--- config.mk ---
export PLATFORM = asap7
export DESIGN_NAME = rv32im_br_unit
export DESIGN_NICKNAME = d
export VERILOG_FILES = /design/src/rtl/rv32im_br_unit.sv
export SDC_FILE = /design/constraint.sdc
export NUM_CORES = 1
export LEC_CHECK = 0
export BUFFER_PORTS_ARGS = -buffer_cell BUFx4_ASAP7_75t_R
export CAP_MARGIN = 20
export CELL_PAD_IN_SITES_DETAIL_PLACEMENT = 0
export CELL_PAD_IN_SITES_GLOBAL_PLACEMENT = 2
export CORE_MARGIN = 2.5
export CORE_UTILIZATION = 31
export CORNER = TC
export CTS_CLUSTER_SIZE = 12
export DETAILED_ROUTE_END_ITERATION = 7
export PLACE_DENSITY = 0.83
export SLEW_MARGIN = 10
export SYNTH_ARGS = -nofsm -noshare
export SYNTH_HDL_FRONTEND = slang
export SYNTH_SLANG_ARGS = --single-unit
--- constraint.sdc ---
# times in ps, capacitances in fF
create_clock -name clk_i -period 385 [get_ports clk_i]
set_input_delay 77 -clock clk_i [delete_from_list [all_inputs] [get_ports clk_i]]
set_output_delay 77 -clock clk_i [all_outputs]
set_load 2 [all_outputs]
--- src/rtl/rv32im_br_unit.sv ---
// ----------------------------------------------------------------------------
// rv32im_br_unit
//
// Branch/jump resolution for the RV32IM execute stage. The unit combines the
// ALU comparison flags with the branch funct3 code to decide whether the
// current instruction redirects fetch. It then registers the computed target,
// the taken flag and the next PC for the fetch unit.
//
// Timing: there is no handshake. Every rising clk_i edge samples the inputs
// and evaluates a new branch, so the outputs always reflect the inputs from
// the previous edge. rst_i is synchronous, active high, and overrides any
// input.
//
// Ports:
//   clk_i             clock; all state updates on the rising edge
//   rst_i             synchronous active-high reset
//   alu_zero_i        rs1 - rs2 == 0
//   alu_borrow_i      borrow out of rs1 - rs2 (rs1 < rs2 unsigned)
//   br_en_i           current instruction is a branch or jump
//   br_conditional_i  1 = B-type branch, 0 = JAL/JALR
//   exu_calc_addr     rs1 - rs2 for branches, jump target for JAL/JALR
//   br_opcode_i       funct3 branch code
//   curr_pc_i         PC of the current instruction
//   imm_i             sign-extended immediate
//   br_pc_o           registered computed target address
//   nxt_pc_o          registered next PC (target if taken, else curr_pc + 4)
//   br_taken_o        registered taken flag
// ----------------------------------------------------------------------------
module rv32im_br_unit #(
    parameter int unsigned              ADDR_WIDTH = 32,
    parameter int unsigned              DATA_WIDTH = 32,
    parameter logic [ADDR_WIDTH-1:0]    RESET_PC   = '0
) (
    input  logic                  clk_i,
    input  logic                  rst_i,
    input  logic                  alu_zero_i,
    input  logic                  alu_borrow_i,
    input  logic                  br_en_i,
    input  logic                  br_conditional_i,
    input  logic [ADDR_WIDTH-1:0] exu_calc_addr,
    input  logic [2:0]            br_opcode_i,
    input  logic [ADDR_WIDTH-1:0] curr_pc_i,
    input  logic [DATA_WIDTH-1:0] imm_i,
    output logic [ADDR_WIDTH-1:0] br_pc_o,
    output logic [ADDR_WIDTH-1:0] nxt_pc_o,
    output logic                  br_taken_o
);

    // funct3 branch encodings; 010 and 011 are reserved and never taken.
    localparam logic [2:0] F3_BEQ  = 3'b000;
    localparam logic [2:0] F3_BNE  = 3'b001;
    localparam logic [2:0] F3_BLT  = 3'b100;
    localparam logic [2:0] F3_BGE  = 3'b101;
    localparam logic [2:0] F3_BLTU = 3'b110;
    localparam logic [2:0] F3_BGEU = 3'b111;

    logic                  lt_s;
    logic                  cond_ok;
    logic                  taken;
    logic [ADDR_WIDTH-1:0] imm_addr;
    logic [ADDR_WIDTH-1:0] target;
    logic [ADDR_WIDTH-1:0] fall_through;

    logic [ADDR_WIDTH-1:0] br_pc_q,    br_pc_d;
    logic [ADDR_WIDTH-1:0] nxt_pc_q,   nxt_pc_d;
    logic                  br_taken_q, br_taken_d;

    // Signed less-than is the sign of the raw difference; subtraction
    // overflow is deliberately not corrected.
    assign lt_s     = exu_calc_addr[ADDR_WIDTH-1];
    assign imm_addr = ADDR_WIDTH'(imm_i);

    always_comb begin
        cond_ok = 1'b0;
        case (br_opcode_i)
            F3_BEQ:  cond_ok = alu_zero_i;
            F3_BNE:  cond_ok = !alu_zero_i;
            F3_BLT:  cond_ok = lt_s && !alu_zero_i;
            F3_BGE:  cond_ok = !lt_s || alu_zero_i;
            F3_BLTU: cond_ok = alu_borrow_i && !alu_zero_i;
            F3_BGEU: cond_ok = !alu_borrow_i || alu_zero_i;
            default: cond_ok = 1'b0;
        endcase
    end

    // The mux form keeps an unknown funct3 from leaking into the result of
    // an unconditional jump.
    always_comb begin
        taken = 1'b0;
        if (br_en_i) begin
            taken = br_conditional_i ? cond_ok : 1'b1;
        end
    end

    // Targets are not alignment-checked; JAL/JALR only clear bit 0.
    always_comb begin
        target = {exu_calc_addr[ADDR_WIDTH-1:1], 1'b0};
        if (br_conditional_i) begin
            target = curr_pc_i + imm_addr;
        end
    end

    assign fall_through = curr_pc_i + ADDR_WIDTH'(4);

    always_comb begin
        br_pc_d    = target;
        br_taken_d = taken;
        nxt_pc_d   = taken ? target : fall_through;
    end

    always_ff @(posedge clk_i) begin
        if (rst_i) begin
            br_pc_q    <= '0;
            nxt_pc_q   <= RESET_PC;
            br_taken_q <= 1'b0;
        end else begin
            br_pc_q    <= br_pc_d;
            nxt_pc_q   <= nxt_pc_d;
            br_taken_q <= br_taken_d;
        end
    end

    assign br_pc_o    = br_pc_q;
    assign nxt_pc_o   = nxt_pc_q;
    assign br_taken_o = br_taken_q;

endmodule

==> results of run 1 <==
-- where the power goes --
part | leakage [nW] | total, mW | switching, mW | internal (mW)
combinational | 78.6 | 0.324 | 0.145 | 0.179
sequential | 14.8 | 0.228 | 0.00540 | 0.223
clock | 3.64 | 0.207 | 0.0799 | 0.128
-- logic make-up after synthesis --
group / after synthesis
and+or+nand+nor: 230
AOI/OAI and AO/OA: 187
adders and majority gates: 22
xor gates and xnor gates: 85
buffers and inverters: 134
DFF: 65
-- worst max-delay path, cell delays in order --
cell,delay (ps)
BUFx4,23
BUFx3,21
OA211x2,35
OA22x2,29
AO211x2,31
AO221x1,48
AND4x1,32
OA21x2,26
OR3x1,31
AO32x1,31
-- flip-flops by register name, summed over array words and instances (netlist names) --
register,cells
br_taken_o,1
br_pc_o,32
nxt_pc_o,32
-- per-layer routing --
metal / wire [µm] / vias to the layer above / global-route usage, %
M7: 0 / - / 0
M6: 0 / 0 / 0
M5: 230 / 2 / 3.81
M4: 284 / 104 / 3.21
M3: 1070 / 390 / 11.0
M2: 1100 / 3859 / 14.7
M1: - / 2905 / -
-- cells in the final DEF (no fill, tap or decap), types with 5 or more instances in the layout --
master and n:
BUFx4 177, AND4x1 21, DFFHQNx1 65, OA21x2 14, MAJx2 20, NOR2x1 21
AND3x1 44, AO21x1 67, XOR2x2 52, AO221x1 22, OR2x2 22, OAI21x1 8
AND2x2 73, AO22x1 8, AOI211x1 10, INVx1 89, AOI21x1 14, AO32x1 8
OA211x2 22, OR3x1 10, BUFx3 68, NAND2x1 16, XNOR2x2 32, OR4x1 5
-- layout make-up --
| type | instances | area, µm² | share of cell area [%] |
|---|---|---|---|
| clock buffer | 13 | 2.35 | 2.08 |
| inverter | 90 | 3.95 | 3.51 |
| clock inverter | 3 | 0.248 | 0.220 |
| tap | 122 | 3.56 | 3.16 |
| sequential | 65 | 19.0 | 16.8 |
| timing repair buffer | 237 | 23.2 | 20.6 |
| multi-input combinational | 524 | 60.3 | 53.6 |
-- worst min-delay path by stage --
stage / depth (start not counted) / end / from
2_1_floorplan: 2 / br_pc_o[19] / exu_calc_addr[19]
5_1_grt: 3 / br_pc_o[26] / exu_calc_addr[26]
6_report: 3 / br_pc_o[19] / exu_calc_addr[19]
4_1_cts: 3 / br_pc_o[19] / exu_calc_addr[19]
3_5_place_dp: 3 / br_pc_o[22] / exu_calc_addr[22]
3_3_place_gp: 3 / br_pc_o[26] / exu_calc_addr[26]
==> key figures, run 1 <==
Clock tree
  – Setup bufs post-CTS: 0
  – Clock Sinks: between 60 and 70
  – Post-CTS sizing: 0
  – Max clock buf depth: 2
  – H-tree lvl count: 3
  – Reg clk slew, reported paths: roughly 25 ps
  – TritonCTS clock tree: built
  – Root Buffer: BUFx4
  – Hold_buf cts: 0
  – CTS buffer count: 9

Place
  – Post-DP HPWL: roughly 2300 µm
  – PortBufs: 168
  – Post-DP Area: about 110 µm²
  – Place WS: -8.95 ps
  – Placed cells: around 1.0k
  – Gp weighted congestion: between 0.5 and 0.6

Floorplanning
  – Die ar.: between 400 and 500 µm²
  – Core Region: approximately 270 µm²
  – Die width: between 20 and 25 µm
  – Die height: 21.8 µm
  – Io pins: between 150 and 200
  – Initial Util: 31.8%
  – Row Count: between 60 and 70

Setup path
  – Setup crit end: nxt_pc_o[29]
  – Worst EP arrival: slightly below 400 ps
  – Endpoint class of the critical path: flop
  – CP Launch Type: input pin
  – Crit Path Class: in2reg
  – Crit path required time: around 440 ps
  – Setup crit start: curr_pc_i[0]
  – Crit-path max FO: 5

Final layout
  – # diodes: 0
  – Fillers: 1439
  – Area Overhead vs Synth: 29.1%
  – Nets: roughly 1.0k
  – Share of cells above drive strength 1: between 50% and 60%
  – Final core utilization: between 40% and 50%
  – Non-filler instance count after layout: approximately 1.1k
  – Layout Cell Area excl Fill: between 100 and 150 µm²

Power
  – Pwr/cell area: 6750 nW/µm²
  – Leakage: 97.1 nW
  – Total power: about 760 µW
  – Worst VDD drop: between 3 and 4 mV

Route
  – First-pass DRT Iterations: 4
  – Vias per inst: 6.89
  – Drt wl/cell: roughly 2.5 µm
  – Iter 0 DRT Violations: between 150 and 200
  – Vias post-DR: between 7k and 8k
  – DRC errors left: 0
  – Total wire length: 2680 µm
  – Antenna viol nets, final: 0

STA
  – Fmax: approximately 3000 MHz
  – Slew @ Worst Pin: around 95 ps
  – Max_slew headroom: a little over two thirds
  – Final worst slack: between 50 and 60 ps
  – Hold WS: about 41 ps
  – # setup viols final: 0
  – Fin. max-slew vios: 0
  – Final Hold Vio Count: 0
  – RSZ-0062 raised after global routing: no
  – Period utilization: 85.6%
  – Crit path time final: ~330 ps
  – Post-Route Setup TNS: 0 ps

Logic synthesis
  – Cell Area, Synth: 87.3 µm²
  – Top post-synthesis cells by count: 89 x INVx1, 73 x AND2x2, 67 x AO21x1
  – Yosys top cell area share: between 20% and 30%
  – Synthesized area per cell: roughly 0.12 µm²
  – Simple-gate share of the synthesized area: between 20% and 30%
  – Top cells by area, synth: DFFHQNx1 22%, XOR2x2 9.6%, AND2x2 7.3%
  – Adder-cell share of the synthesized area: 3.41%
  – YS warnings: 1
  – Main synth FF type: DFFHQNx1
  – Sequential-to-total area share from yosys stat: a little over a fifth
  – Top-count cell post-synth: INVx1
  – Async set or reset register ratio after synthesis: 0%
  – Register bit total from synthesis: between 60 and 70
  – Syn_nets: roughly 830
  – Yosys cell types: between 40 and 50
  – Mapped Cells: a little over 700
  – Largest family of logic cells by synthesized area: compound AO/OA/AOI/OAI gates
  – Complex-gate fraction of the synthesized area: between 20% and 30%
  – Area leader, netlist: DFFHQNx1
  – XOR/XNOR Fraction of Synth Area: between 10% and 20%

Global routing
  – Number of global-route vias before repair: 6675
  – Largest net degree at the start of global routing: 25
  – Global-route wire length before repair: approximately 3900 µm
  – Grt ovf: 0
  – GR Util All Layers: 6.59%

Run
  – Maxcap violations: 0

Min path
  – Hold Path Class: in2reg

Run status
  – Status: finished, final reports clean
Power figures use the tool's default switching activity.
==> run 2, diff against run 1 <==
--- a/config.mk
+++ b/config.mk
@@ -7,2 +7,3 @@
 export LEC_CHECK = 0
+export ABC_AREA = 1
 export BUFFER_PORTS_ARGS = -buffer_cell BUFx4_ASAP7_75t_R
@@ -12,3 +13,3 @@
 export CORE_MARGIN = 2.5
-export CORE_UTILIZATION = 31
+export CORE_UTILIZATION = 32
 export CORNER = TC
@@ -16,3 +17,4 @@
 export DETAILED_ROUTE_END_ITERATION = 7
-export PLACE_DENSITY = 0.83
+export GPL_TIMING_DRIVEN = 0
+export PLACE_DENSITY = 0.84
 export SLEW_MARGIN = 10
--- a/constraint.sdc
+++ b/constraint.sdc
@@ -4,2 +4,2 @@
 set_output_delay 77 -clock clk_i [all_outputs]
-set_load 2 [all_outputs]
+set_load 1 [all_outputs]
==> run 2 against run 1 <==
Effect of this change:
- first-iteration DRC count decreased by 48%
- total power grew 6.7%
- non-clock buffer count fell by 54
- design area up 13%
- global-route usage shrank 0.18 points
- via count rose by 3.6%
- flip-flop and latch count is the same
- sequential share of layout area shrank 1.9 points
- synthesized cell count up 29%
- sequential power about the same
- clock-buffer cell count up 1
- critical endpoint is now nxt_pc_o[22]
==> key figures, run 2 <==
Run status
  – Status: finished, final reports clean

Floorplanning
  – Core Region: around 320 µm²
  – Row Count: 66
  – Io pins: 170
  – Initial Util: between 30 and 40%
  – Die ar.: 538 µm²
  – Die height: ~23 µm
  – Die width: around 23 µm

Setup path
  – Crit path required time: ~430 ps
  – Crit-path max FO: 4
  – Slowest stage cell, crit path: FAx1
  – Worst EP arrival: ~390 ps
  – Crit-path cells: BUFx4, NAND2x1, INVx1, FAx1, INVx1, NAND2x1, NOR2x1, OAI21x1, NOR2x1, OAI21x1, NAND3x1, NAND2x1, AOI21x1, OAI21x1
  – Critical path's largest stage delay: 36 ps
  – Crit Path Class: in2reg
  – CP delay by family, top: simple AND/OR/NAND/NOR gates
  – Bufs and invs on worst path: 3
  – Endpoint class of the critical path: flop
  – CP Launch Type: input pin

Place
  – PortBufs: 140
  – Post-DP HPWL: between 2000 and 3000 µm
  – Post-DP Area: 124 µm²
  – Gp weighted congestion: between 0.5 and 0.6
  – Placed cells: roughly 1.2k

Global routing
  – Grt ovf: 0
  – Number of global-route vias before repair: 7204
  – Largest net degree at the start of global routing: 12
  – GR Util All Layers: ~6.4%
  – Global-route wire length before repair: around 4200 µm

STA
  – Period utilization: 88.4%
  – RSZ-0062 raised after global routing: no
  – Max_slew headroom: between 60% and 70%
  – Fin. max-slew vios: 0
  – Hold WS: roughly 36 ps
  – Crit path time final: approximately 340 ps
  – Slew @ Worst Pin: roughly 100 ps
  – # setup viols final: 0
  – Final Hold Vio Count: 0
  – Fmax: just under 3000 MHz

Final layout
  – Area Overhead vs Synth: 19.8%
  – Nets: between 1k and 1.5k
  – Commonest cells after routing, fill and taps aside: 141 x INVx1, 141 x BUFx4, 128 x NOR2x1, 102 x NAND2x1, 102 x AOI21x1
  – Share of cells above drive strength 1: a little over a third
  – # diodes: 0
  – Layout Cell Area excl Fill: between 100 and 150 µm²
  – Fillers: 1763
  – Non-filler instance count after layout: 1218

Logic synthesis
  – YS warnings: 1
  – Syn_nets: just over 1k
  – Yosys cell types: 37
  – Async set or reset register ratio after synthesis: 0%
  – Top-count cell post-synth: INVx1
  – Sequential-to-total area share from yosys stat: 17.9%
  – Top post-synthesis cells by count: 141 x INVx1, 128 x NOR2x1, 102 x AOI21x1, 102 x NAND2x1, 74 x OAI21x1
  – Main synth FF type: DFFHQNx1
  – Yosys top cell area share: between 10% and 20%
  – Mapped Cells: 930
  – Synthesized area per cell: 0.114 µm²
  – Cell Area, Synth: approximately 110 µm²
  – Area leader, netlist: DFFHQNx1
  – Register bit total from synthesis: 65
  – Top cells by area, synth: DFFHQNx1 18%, AOI21x1 11%, NOR2x1 11%

Route
  – Total wire length: roughly 2900 µm
  – Vias post-DR: about 7.5k
  – M2 Wirelength: around 1200 µm
  – Iter 0 DRT Violations: 79
  – First-pass DRT Iterations: 4
  – Wire length on M3: around 1200 µm
  – M4 Wirelength: roughly 210 µm
  – Drt wl/cell: between 2 and 2.5 µm
  – DRC errors left: 0
  – Antenna viol nets, final: 0
  – Vias per inst: 6.18

Clock tree
  – Clock Sinks: 65
  – Root Buffer: BUFx4
  – Hold_buf cts: 0
  – Reg clk slew, reported paths: ~13 ps
  – TritonCTS clock tree: built
  – H-tree lvl count: 3
  – Setup bufs post-CTS: 0
  – CTS buffer count: 9
  – Post-CTS sizing: 0
  – Max clock buf depth: 2

Power
  – Worst VDD drop: 3.11 mV
  – Leakage: just over 100 nW
  – Total power: 811 µW
  – Pwr/cell area: around 6400 nW/µm²

Run
  – Maxcap violations: 0

Min path
  – Hold Path Class: in2reg
[run 2: where the power goes]
group          total [mW]  internal, mW  switching (mW)
combinational       0.358         0.160           0.197
sequential          0.230         0.225         0.00513
clock               0.223         0.144          0.0793
[run 2: cell families after synthesis]
family | Yosys count | synth area share, %
AOI/OAI and AO/OA | 222 | 24.1
xor gates and xnor gates | 87 | 13.3
adders and majority gates | 1 | 0.193
buffers and inverters | 198 | 10.9
DFF | 65 | 17.9
and+or+nand+nor | 357 | 33.6
[run 2: final cells by class]
| cell class | count | area (µm²) | share of cell area (%) |
|---|---|---|---|
| flip-flops and latches | 65 | 19.0 | 14.9 |
| repair buffers | 140 | 14.3 | 11.3 |
| inverters | 155 | 7.01 | 5.52 |
| multi-input cells | 667 | 75.5 | 59.4 |
| well taps | 132 | 3.85 | 3.03 |
| clock inverters | 2 | 0.175 | 0.138 |
| plain buffers | 43 | 4.53 | 3.57 |
| clock buffers | 14 | 2.68 | 2.11 |
[run 2: worst paths after layout]
kind	to	startpoint	slack [ps]	cells after the start
setup / recovery	nxt_pc_o[22]	curr_pc_i[0]	45	14
hold / removal	br_pc_o[10]	rst_i	36	2
[run 2: per-stage QoR]
step	util [%]	worst slack (ps)	TNS, ps
2_1_floorplan	-	52.3	0
3_3_place_gp	38.4	-22.1	-139
3_5_place_dp	38.4	-24.4	-174
4_1_cts	39.3	45.0	0
5_1_grt	39.3	30.1	0
6_report	39.3	44.7	0
[run 2: routing by layer]
layer | global-route usage (%) | share of wire, %
M7 | 0 | 0
M6 | 0 | 0
M5 | 3.60 | 8.8
M4 | 1.89 | 7.4
M3 | 11.2 | 41
M2 | 14.8 | 43
